**config.mk**
```make
export PLATFORM = ihp-sg13g2
export DESIGN_NAME = sign_ext_arbiter
export DESIGN_NICKNAME = d
export VERILOG_FILES = /design/src/rtl/sign_ext_arbiter_pkg.sv /design/src/rtl/sign_ext_arbiter_core.sv /design/src/rtl/sign_ext_arbiter.sv
export SDC_FILE = /design/constraint.sdc
export NUM_CORES = 1
export LEC_CHECK = 0
export ABC_CLOCK_PERIOD_IN_PS = 2750
export BUFFER_PORTS_ARGS = -buffer_cell sg13g2_buf_1
export CORE_MARGIN = 20
export CORE_UTILIZATION = 40
export CTS_BUF_LIST = sg13g2_buf_8
export CTS_CLUSTER_SIZE = 7
export DETAILED_ROUTE_END_ITERATION = 10
export GPL_TIMING_DRIVEN = 0
export PLACE_DENSITY = 0.73
export SLEW_MARGIN = 40
export SYNTH_ARGS = -nofsm -noshare
export SYNTH_HDL_FRONTEND = slang
export SYNTH_SLANG_ARGS = --single-unit
```
**constraint.sdc**
```tcl
create_clock -name clock -period 2.75 [get_ports clock]
set_input_delay 0.55 -clock clock [delete_from_list [all_inputs] [get_ports clock]]
set_output_delay 0.55 -clock clock [all_outputs]
set_load 0.01 [all_outputs]
```
**src/rtl/sign_ext_arbiter_pkg.sv**
```systemverilog
// Shared definitions for the sign/zero-extension arbiter and the decode stage.
package sign_ext_arbiter_pkg;

  localparam int DEF_IN_WIDTH  = 3;
  localparam int DEF_OUT_WIDTH = 8;

  typedef enum logic {
    ST_EMPTY = 1'b0,
    ST_FULL  = 1'b1
  } state_e;

  function automatic int unsigned clog2(input int unsigned v);
    int unsigned r;
    r = 0;
    while ((32'd1 << r) < v) r++;
    return r;
  endfunction

endpackage

```
**src/rtl/sign_ext_arbiter_core.sv**
```systemverilog
// Combinational sign/zero extension of one IN_WIDTH field to OUT_WIDTH bits.
module sign_ext_core
  import sign_ext_arbiter_pkg::*;
#(
  parameter int IN_WIDTH  = DEF_IN_WIDTH,
  parameter int OUT_WIDTH = DEF_OUT_WIDTH
) (
  input  logic [IN_WIDTH-1:0]  in_field,
  input  logic                 zext,
  output logic [OUT_WIDTH-1:0] out_field
);

  logic fill;

  always_comb begin
    fill      = zext ? 1'b0 : in_field[IN_WIDTH-1];
    out_field = {{(OUT_WIDTH-IN_WIDTH){fill}}, in_field};
  end

endmodule

```
**src/rtl/sign_ext_arbiter.sv**
```systemverilog
// Round-robin arbiter sharing one extension datapath, with a single-entry
// valid/ready output register tagged with the winning requester's ID.
module sign_ext_arbiter
  import sign_ext_arbiter_pkg::*;
#(
  parameter  int NUM_REQ   = 4,
  parameter  int IN_WIDTH  = DEF_IN_WIDTH,
  parameter  int OUT_WIDTH = DEF_OUT_WIDTH,
  localparam int ID_W      = clog2(NUM_REQ)
) (
  input  logic                         clock,
  input  logic                         reset,
  input  logic [NUM_REQ-1:0]           req,
  input  logic [NUM_REQ*IN_WIDTH-1:0]  req_data,
  input  logic [NUM_REQ-1:0]           req_zext,
  output logic [NUM_REQ-1:0]           gnt,
  output logic                         out_valid,
  output logic [OUT_WIDTH-1:0]         out_data,
  output logic [ID_W-1:0]              out_id,
  input  logic                         out_ready
);

  state_e                state;
  logic [ID_W-1:0]       rr_ptr;
  logic [ID_W-1:0]       winner;
  logic [ID_W-1:0]       idx;
  logic                  found;
  logic                  can_accept;
  logic                  take;
  logic [IN_WIDTH-1:0]   sel_field;
  logic                  sel_zext;
  logic [OUT_WIDTH-1:0]  ext_field;

  // Search from rr_ptr upward with explicit modulo so non-power-of-two
  // NUM_REQ wraps from NUM_REQ-1 back to 0.
  always_comb begin
    winner    = '0;
    idx       = '0;
    found     = 1'b0;
    sel_field = '0;
    sel_zext  = 1'b0;
    for (int unsigned k = 0; k < NUM_REQ; k++) begin
      idx = ID_W'((32'(rr_ptr) + k) % NUM_REQ);
      if (!found && req[idx]) begin
        found     = 1'b1;
        winner    = idx;
        sel_field = req_data[idx*IN_WIDTH +: IN_WIDTH];
        sel_zext  = req_zext[idx];
      end
    end
    can_accept = (state == ST_EMPTY) || (out_valid && out_ready);
    take       = found && can_accept && !reset;
    gnt        = '0;
    if (take) gnt[winner] = 1'b1;
  end

  sign_ext_core #(
    .IN_WIDTH  (IN_WIDTH),
    .OUT_WIDTH (OUT_WIDTH)
  ) u_core (
    .in_field  (sel_field),
    .zext      (sel_zext),
    .out_field (ext_field)
  );

  always_ff @(posedge clock) begin
    if (reset) begin
      state     <= ST_EMPTY;
      out_valid <= 1'b0;
      out_data  <= '0;
      out_id    <= '0;
      rr_ptr    <= '0;
    end else if (take) begin
      state     <= ST_FULL;
      out_valid <= 1'b1;
      out_data  <= ext_field;
      out_id    <= winner;
      rr_ptr    <= (winner == ID_W'(NUM_REQ-1)) ? '0 : winner + 1'b1;
    end else if (out_valid && out_ready) begin
      state     <= ST_EMPTY;
      out_valid <= 1'b0;
    end
  end

endmodule

```
==> qor.csv, run 1 <==
stage;metric;value;unit
sta;fanout_violations;0;
logic_synthesis;synthCells;143;
place;hpwl;3800;um
sta;fin_setup_tns;0;ns
detailed_routing;route.metal4.wl;240;um
logic_synthesis;syn_area;1780;um^2
floorplanning;dieHeight;107;um
logic_synthesis;syn_avg_cell_area;12.4;um^2
setup_path;crit_type;in -> out;
logic_synthesis;synthSimpleGateAreaFrac;34.4;%
detailed_routing;drt.antenna.violating_nets;0;
place;port_buffers;36;
final_layout;fillCellCount;243;
detailed_routing;first_iter_violations;117;
setup_path;end_kind;output pin;
detailed_routing;vias;1183;
clock_tree;htreeDepth;1;
detailed_routing;drc;0;
clock_tree;cts-buffers-inserted;3;
logic_synthesis;synth.area.mux_share;2.14;%
logic_synthesis;synth_xor_area_share;0.816;%
worst_hold_path;min_path_type;reg -> reg;
final_layout;num-nets-final;221;
detailed_routing;first_pass_iters;4;
setup_path;startpoint_type;input port;
pwr;vdd_drop_max;0.00225;V
logic_synthesis;yosysWarningCount;1;
detailed_routing;wl_per_cell;23.0;um
place;globalplace.congestion;0.508;
setup_path;crit_required;2.20;ns
final_layout;final_cell_area;2220;um^2
final_layout;antennaDiodeCount;0;
flow_run;drv_cap;0;
global_routing;grt_pass1_vias;1163;
floorplanning;core;4010;um^2
floorplanning;fp-row-count;16;
pwr;p_leak;121;nW
pwr;power_density;209;nW/um^2
outcome;status;finished, final reports clean;
pwr;total_power;464;uW
global_routing;track_usage;5.77;%
sta;final_max_slew_viol_count;0;
sta;fin_hold_ws;0.285;ns
sta;setup_slack;0.612;ns
logic_synthesis;synth.top_cell.area_share;24.8;%
logic_synthesis;synthTopCellsByArea;dfrbpq_1, nand2_1, buf_8;
global_routing;grt_max_degree;9;
clock_tree;hold_buffers;0;
logic_synthesis;synth_compound_area_share;25.1;%
clock_tree;clk_pin_slew;0.02;ns
logic_synthesis;yosysSeqAreaShare;24.8;%
floorplanning;dieArea;11400;um^2
floorplanning;design.portCount;38;
sta;setup_violations;0;
logic_synthesis;synth_comb_area_leader;simple AND/OR/NAND/NOR gates;
clock_tree;cts_root_buf;buf_8;
sta;min_period;2.14;ns
sta;rsz0062_at_grt;false;
floorplanning;dieWidth;107;um
sta;max_freq;0.468;GHz
sta;slew_headroom;87.5;%
floorplanning;n_tap_cell;0;
detailed_routing;route.metal3.wl;1870;um
clock_tree;cts_tree;done;
sta;finalClockSkew;0.00127;ns
logic_synthesis;ys_ff_latch;9;
detailed_routing;wl_metal2;2430;um
logic_synthesis;ys_top_cells_by_count;nand2_1, nand3_1, o21ai_1;
setup_path;crit_arrival;1.59;ns
sta;tightest_slew;0.313;ns
clock_tree;cts_resized;0;
clock_tree;clk_latency;0.12;ns
sta;fin_crit_sh;77.7;%
clock_tree;clock-sinks;9;
final_layout;area_delta_synth_final;24.7;%
clock_tree;clockBufferDepth;2;
logic_synthesis;yosysMostFrequentCell;nand2_1;
detailed_routing;routed_wl;4540;um
final_layout;layout-drive-gt1-share;8.63;%
clock_tree;cts_setup_buffers;0;
sta;finalHoldViolations;0;
place;pre_cts_ws;0.637;ns
global_routing;grt_antenna_before_repair;0;
place;place_area;2140;um^2
detailed_routing;viasPerCell;6.01;
floorplanning;initial_utilization;44.4;%
global_routing;grt_overflow;0;
global_routing;grt_pass1_wl;7210;um
logic_synthesis;netlist-cell-type-count;33;
setup_path;path_max_fanout;8;
logic_synthesis;synth_top_flop_cell;dfrbpq_1;
logic_synthesis;synth_top_area_cell;dfrbpq_1;
## report_power, final
part,switching (mW),internal [mW]
Clock,0.0358,0.0813
Sequential,0.00565,0.197
Combinational,0.0816,0.0629
Total,0.123,0.341
## per-stage QoR
stage / utilization [%] / cells
final: 55.4 / 197
after global placement: 52.4 / 187
after CTS: 55.4 / 197
after detailed placement: 53.5 / 193
after global routing: 55.4 / 197
after floorplan: - / 151
## area by class of cell
class | count | area, um^2 | share of cell area [%]
Sequential cell | 9 | 441 | 19.9
Timing Repair Buffer | 42 | 305 | 13.7
Tie cell | 9 | 65.3 | 2.94
Inverter | 10 | 56.2 | 2.53
Clock inverter | 1 | 5.44 | 0.245
Clock buffer | 3 | 70.8 | 3.19
Buffer | 11 | 165 | 7.44
Multi-Input combinational cell | 112 | 1110 | 50.0
## sequential cells by signal, indices dropped and copies added (netlist names)
signal	flops
out_data	4
out_id	2
rr_ptr	2
state	1
## worst max-delay path, stage by stage
cell     delay, ns
buf_1         0.08
buf_8         0.08
buf_1         0.16
or4_1         0.18
and3_1        0.13
buf_2         0.12
nand2_1       0.10
nor2_1        0.07
buf_1         0.11
## path summary, 6_finish.rpt
kind,start,endpoint,slack [ns],cells after the start
worst min-delay path,out_data[0],out_data[0],0.28,2
worst min register to register,out_data[0],out_data[0],0.28,2
worst max register to register,rr_ptr[1],out_data[2],1.33,8
worst max-delay path,req[0],gnt[0],0.61,9
## cells by family (layout without fill, tap and decap cells)
kind of cell              after synthesis  in the layout
AOI/OAI and AO/OA                      41             41
xor gates and xnor gates                1              1
other                                   1              9
buffers and inverters                  21             67
and+or+nand+nor                        68             68
DFF                                     9              9
muxes                                   2              2
## layout by cell type, fill, tap and decap left out, types with 3 or more instances in the layout
master    count
a21o_1        8
or2_1         3
o21ai_1      12
tiehi         9
and2_1        4
nor2b_1       4
inv_1        10
nand3_1      13
buf_1        46
nand2b_1      3
a221oi_1      6
nand2_1      18
nand4_1       4
a21oi_1      10
buf_8         8
dfrbpq_1      9
nor2_1        7
a22oi_1       4
## layer usage
metal	share of wire, %	GRT usage, %	up-vias
Metal1	-	-	612
Metal2	53	15.7	515
Metal3	41	8.36	56
Metal4	5.3	0	0
Metal5	0	0	-
No activity file was read; power rests on OpenSTA's default activity.
==> run 2: changes to the inputs <==
--- a/config.mk
+++ b/config.mk
@@ -5,7 +5,8 @@
 export SDC_FILE = /design/constraint.sdc
 export NUM_CORES = 1
 export LEC_CHECK = 0
-export ABC_CLOCK_PERIOD_IN_PS = 2750
+export ABC_AREA = 1
+export ABC_CLOCK_PERIOD_IN_PS = 2000
 export BUFFER_PORTS_ARGS = -buffer_cell sg13g2_buf_1
 export CORE_MARGIN = 20
 export CORE_UTILIZATION = 40
@@ -13,7 +14,7 @@
 export CTS_CLUSTER_SIZE = 7
 export DETAILED_ROUTE_END_ITERATION = 10
 export GPL_TIMING_DRIVEN = 0
-export PLACE_DENSITY = 0.73
+export PLACE_DENSITY = 0.74
 export SLEW_MARGIN = 40
 export SYNTH_ARGS = -nofsm -noshare
 export SYNTH_HDL_FRONTEND = slang
==> constraint.sdc (replaced) <==
create_clock -name clock -period 2 [get_ports clock]
set_input_delay 0.4 -clock clock [delete_from_list [all_inputs] [get_ports clock]]
set_output_delay 0.4 -clock clock [all_outputs]
set_load 0.01 [all_outputs]
==> run 2 against run 1 <==
Effect of this change:
- combinational power rose to 5.3 times the previous value
- routed wire length fell by 2.4%
- via count fell by 5.2%
- utilization rose by 0.54 points
- global-route usage fell by 0.20 points
- largest power group is now combinational cells
- critical path depth rose by 4
- setup slack got worse by 0.49 ns
- sequential power rose by 78%
==> qor.csv, run 2 <==
stage;metric;value;unit;change
sta;final_max_slew_viol_count;0;;unchanged
sta;min_period;1.87;ns;
flow_run;drv_cap;0;;unchanged
final_layout;layout_common_cells;buf_1, nand2_1, inv_1, a21oi_1, o21ai_1;;
setup_path;path_max_fanout;8;;unchanged
setup_path;reg2reg_from;rr_ptr[0];;
worst_hold_path;holdCritStartpoint;out_id[0];;
final_layout;reg_top3;out_data (4), out_id (2), rr_ptr (2);;
clock_tree;cts-buffers-inserted;3;;unchanged
sta;finalHoldViolations;0;;unchanged
logic_synthesis;synth.top_cell.area_share;25.4;%;+0.62 points
clock_tree;clock-sinks;9;;unchanged
global_routing;grt_overflow;0;;unchanged
floorplanning;fp-row-count;16;;unchanged
floorplanning;dieArea;11200;um^2;-1.5%
sta;max_freq;0.534;GHz;
detailed_routing;first_pass_iters;4;;unchanged
final_layout;num-nets-final;238;;+7.7%
detailed_routing;drt.antenna.violating_nets;0;;unchanged
floorplanning;dieHeight;106;um;-0.77%
sta;rsz0062_at_grt;false;;
sta;finalClockSkew;0.00148;ns;+0.000205 ns
pwr;total_power;1.29;mW;+180%
place;pre_cts_ws;0.0865;ns;-0.550 ns
sta;fanout_violations;0;;unchanged
clock_tree;hold_buffers;0;;unchanged
final_layout;area_delta_synth_final;27.2;%;
floorplanning;core;3950;um^2;-1.4%
outcome;status;finished, final reports clean;;
sta;fin_crit_sh;93.7;%;
clock_tree;clk_latency;0.12;ns;about the same
pwr;p_leak;119;nW;-2.0%
place;globalplace.congestion;0.523;;+3.0%
setup_path;end_kind;output pin;;
detailed_routing;viasPerCell;5.24;;-13%
logic_synthesis;synth_top_area_cell;dfrbpq_1;;
final_layout;top_register;out_data;;
final_layout;final_common_cell;buf_1;;
logic_synthesis;synthTopCellsByArea;dfrbpq_1, nand2_1, a21oi_1;;
floorplanning;dieWidth;106;um;-0.77%
clock_tree;clk_pin_slew;0.02;ns;about the same
logic_synthesis;syn_area;1740;um^2;-2.4%
floorplanning;design.portCount;38;;unchanged
global_routing;grt_max_degree;9;;unchanged
sta;fin_hold_ws;0.298;ns;+0.0132 ns
clock_tree;cts_tree;done;;
sta;setup_slack;0.127;ns;-0.486 ns
sta;slew_headroom;89.8;%;+2.3 points
worst_hold_path;min_path_type;reg -> reg;;
sta;fin_setup_tns;0;ns;unchanged
logic_synthesis;ys_top_cells_by_count;nand2_1, inv_1, a21oi_1;;
logic_synthesis;yosysSeqAreaShare;25.4;%;+0.62 points
clock_tree;cts_root_buf;buf_8;;
pwr;power_density;583;nW/um^2;+180%
clock_tree;clockBufferDepth;2;;unchanged
logic_synthesis;syn_avg_cell_area;11.1;um^2;-11%
logic_synthesis;netlist-cell-type-count;27;;-18%
final_layout;layout-drive-gt1-share;12.6;%;+4.0 points
floorplanning;initial_utilization;44.0;%;-0.45 points
logic_synthesis;yosysWarningCount;1;;unchanged
detailed_routing;first_iter_violations;69;;-41%
logic_synthesis;synthCells;157;;+9.8%
sta;setup_violations;0;;unchanged
setup_path;crit_start;rr_ptr[0];;
clock_tree;htreeDepth;1;;unchanged
floorplanning;n_tap_cell;0;;unchanged
final_layout;largest_reg_flops;4;;unchanged
detailed_routing;wl_per_cell;20.7;um;-10%
logic_synthesis;synth_top_flop_cell;dfrbpq_1;;
sta;tightest_slew;0.255;ns;-0.0582 ns
detailed_routing;drc;0;;unchanged
logic_synthesis;yosysMostFrequentCell;nand2_1;;
place;port_buffers;37;;+2.8%
place;hpwl;3850;um;+1.3%
setup_path;startpoint_type;flop;;
final_layout;antennaDiodeCount;0;;unchanged
setup_path;crit_type;reg -> out;;
global_routing;grt_antenna_before_repair;0;;unchanged
final_layout;fin_util;55.9;%;+0.54 points
global_routing;track_usage;5.57;%;-0.20 points
pwr;vdd_drop_max;0.00478;V;+110%
global_routing;grt_pass1_wl;6920;um;-4.1%
detailed_routing;vias;1122;;-5.2%
detailed_routing;routed_wl;4430;um;-2.4%
global_routing;grt_pass1_vias;1144;;-1.6%
setup_path;crit_arrival;1.47;ns;-0.12 ns
logic_synthesis;ys_ff_latch;9;;unchanged
setup_path;crit_required;1.60;ns;-0.60 ns
-- run 2: cell types whose count changed after synthesis, sizes merged, moves of 3 or more --
cell / delta
or2: -3
nand2: +34
nand3: -3
a21o: -8
a221oi: -4
a21oi: +6
and2: -5
inv: +9
-- run 2: critical path, cell delays in order (launching register included) --
cell and delay, ns:
dfrbpq_2 0.22, buf_8 0.09, buf_2 0.12, xor2_1 0.17, nand2_2 0.08, nand2_2 0.05
inv_1 0.04, nand3b_1 0.04, nand3_1 0.13, and2_1 0.10, nor2_1 0.08, nand2_1 0.10
inv_1 0.04, buf_1 0.09
-- run 2: worst paths after layout --
path	cells after the start	to	slack (ns)
max	13	gnt[2]	0.13
min	2	out_id[0]	0.30
max reg2reg	13	out_data[3]	0.54
min reg2reg	2	out_id[0]	0.30
-- run 2: timing repair --
action,CTS,global route
pin swaps,0,1
setup buffers,1,2
gates resized for setup,1,4
setup endpoints to repair,1,4
-- run 2: cells by family after synthesis --
logic type             Yosys count  synth area share, %
AND/OR/NAND/NOR                 83                 40.1
flip-flops                       9                 25.4
AO/OA/AOI/OAI                   32                 18.2
other                            1                0.418
buffers and inverters           28                 12.1
multiplexers                     2                 2.09
XOR/XNOR                         2                 1.67
-- run 2: cell type report --
cell class | count | area, um^2
inverter | 19 | 111
buffer | 9 | 99.8
timing repair buffer | 45 | 332
multi-input combinational | 119 | 1080
clock buffer | 3 | 70.8
sequential | 9 | 443
tie | 9 | 65.3
fill | 243 | 1740
clock inverter | 1 | 5.44
-- run 2: stage by stage --
step	area (um^2)	instances
after floorplan	1790	165
after global placement	2060	202
after detailed placement	2100	207
after CTS	2180	212
after global routing	2210	214
final	2210	214
-- run 2: where the power goes --
| group | switching, mW | total [mW] | internal (mW) |
|---|---|---|---|
| registers | 0.0349 | 0.360 | 0.325 |
| logic | 0.461 | 0.768 | 0.307 |
| clock network | 0.0479 | 0.160 | 0.112 |
-- run 2: layer usage --
| metal | up-vias | wire (um) | share of wire [%] | track usage (%) |
|---|---|---|---|---|
| Metal5 | - | 0 | 0 | 0 |
| Metal4 | 0 | 99 | 2.2 | 0 |
| Metal3 | 26 | 1660 | 37 | 7.34 |
| Metal2 | 480 | 2670 | 60 | 16.1 |
| Metal1 | 616 | - | - | - |
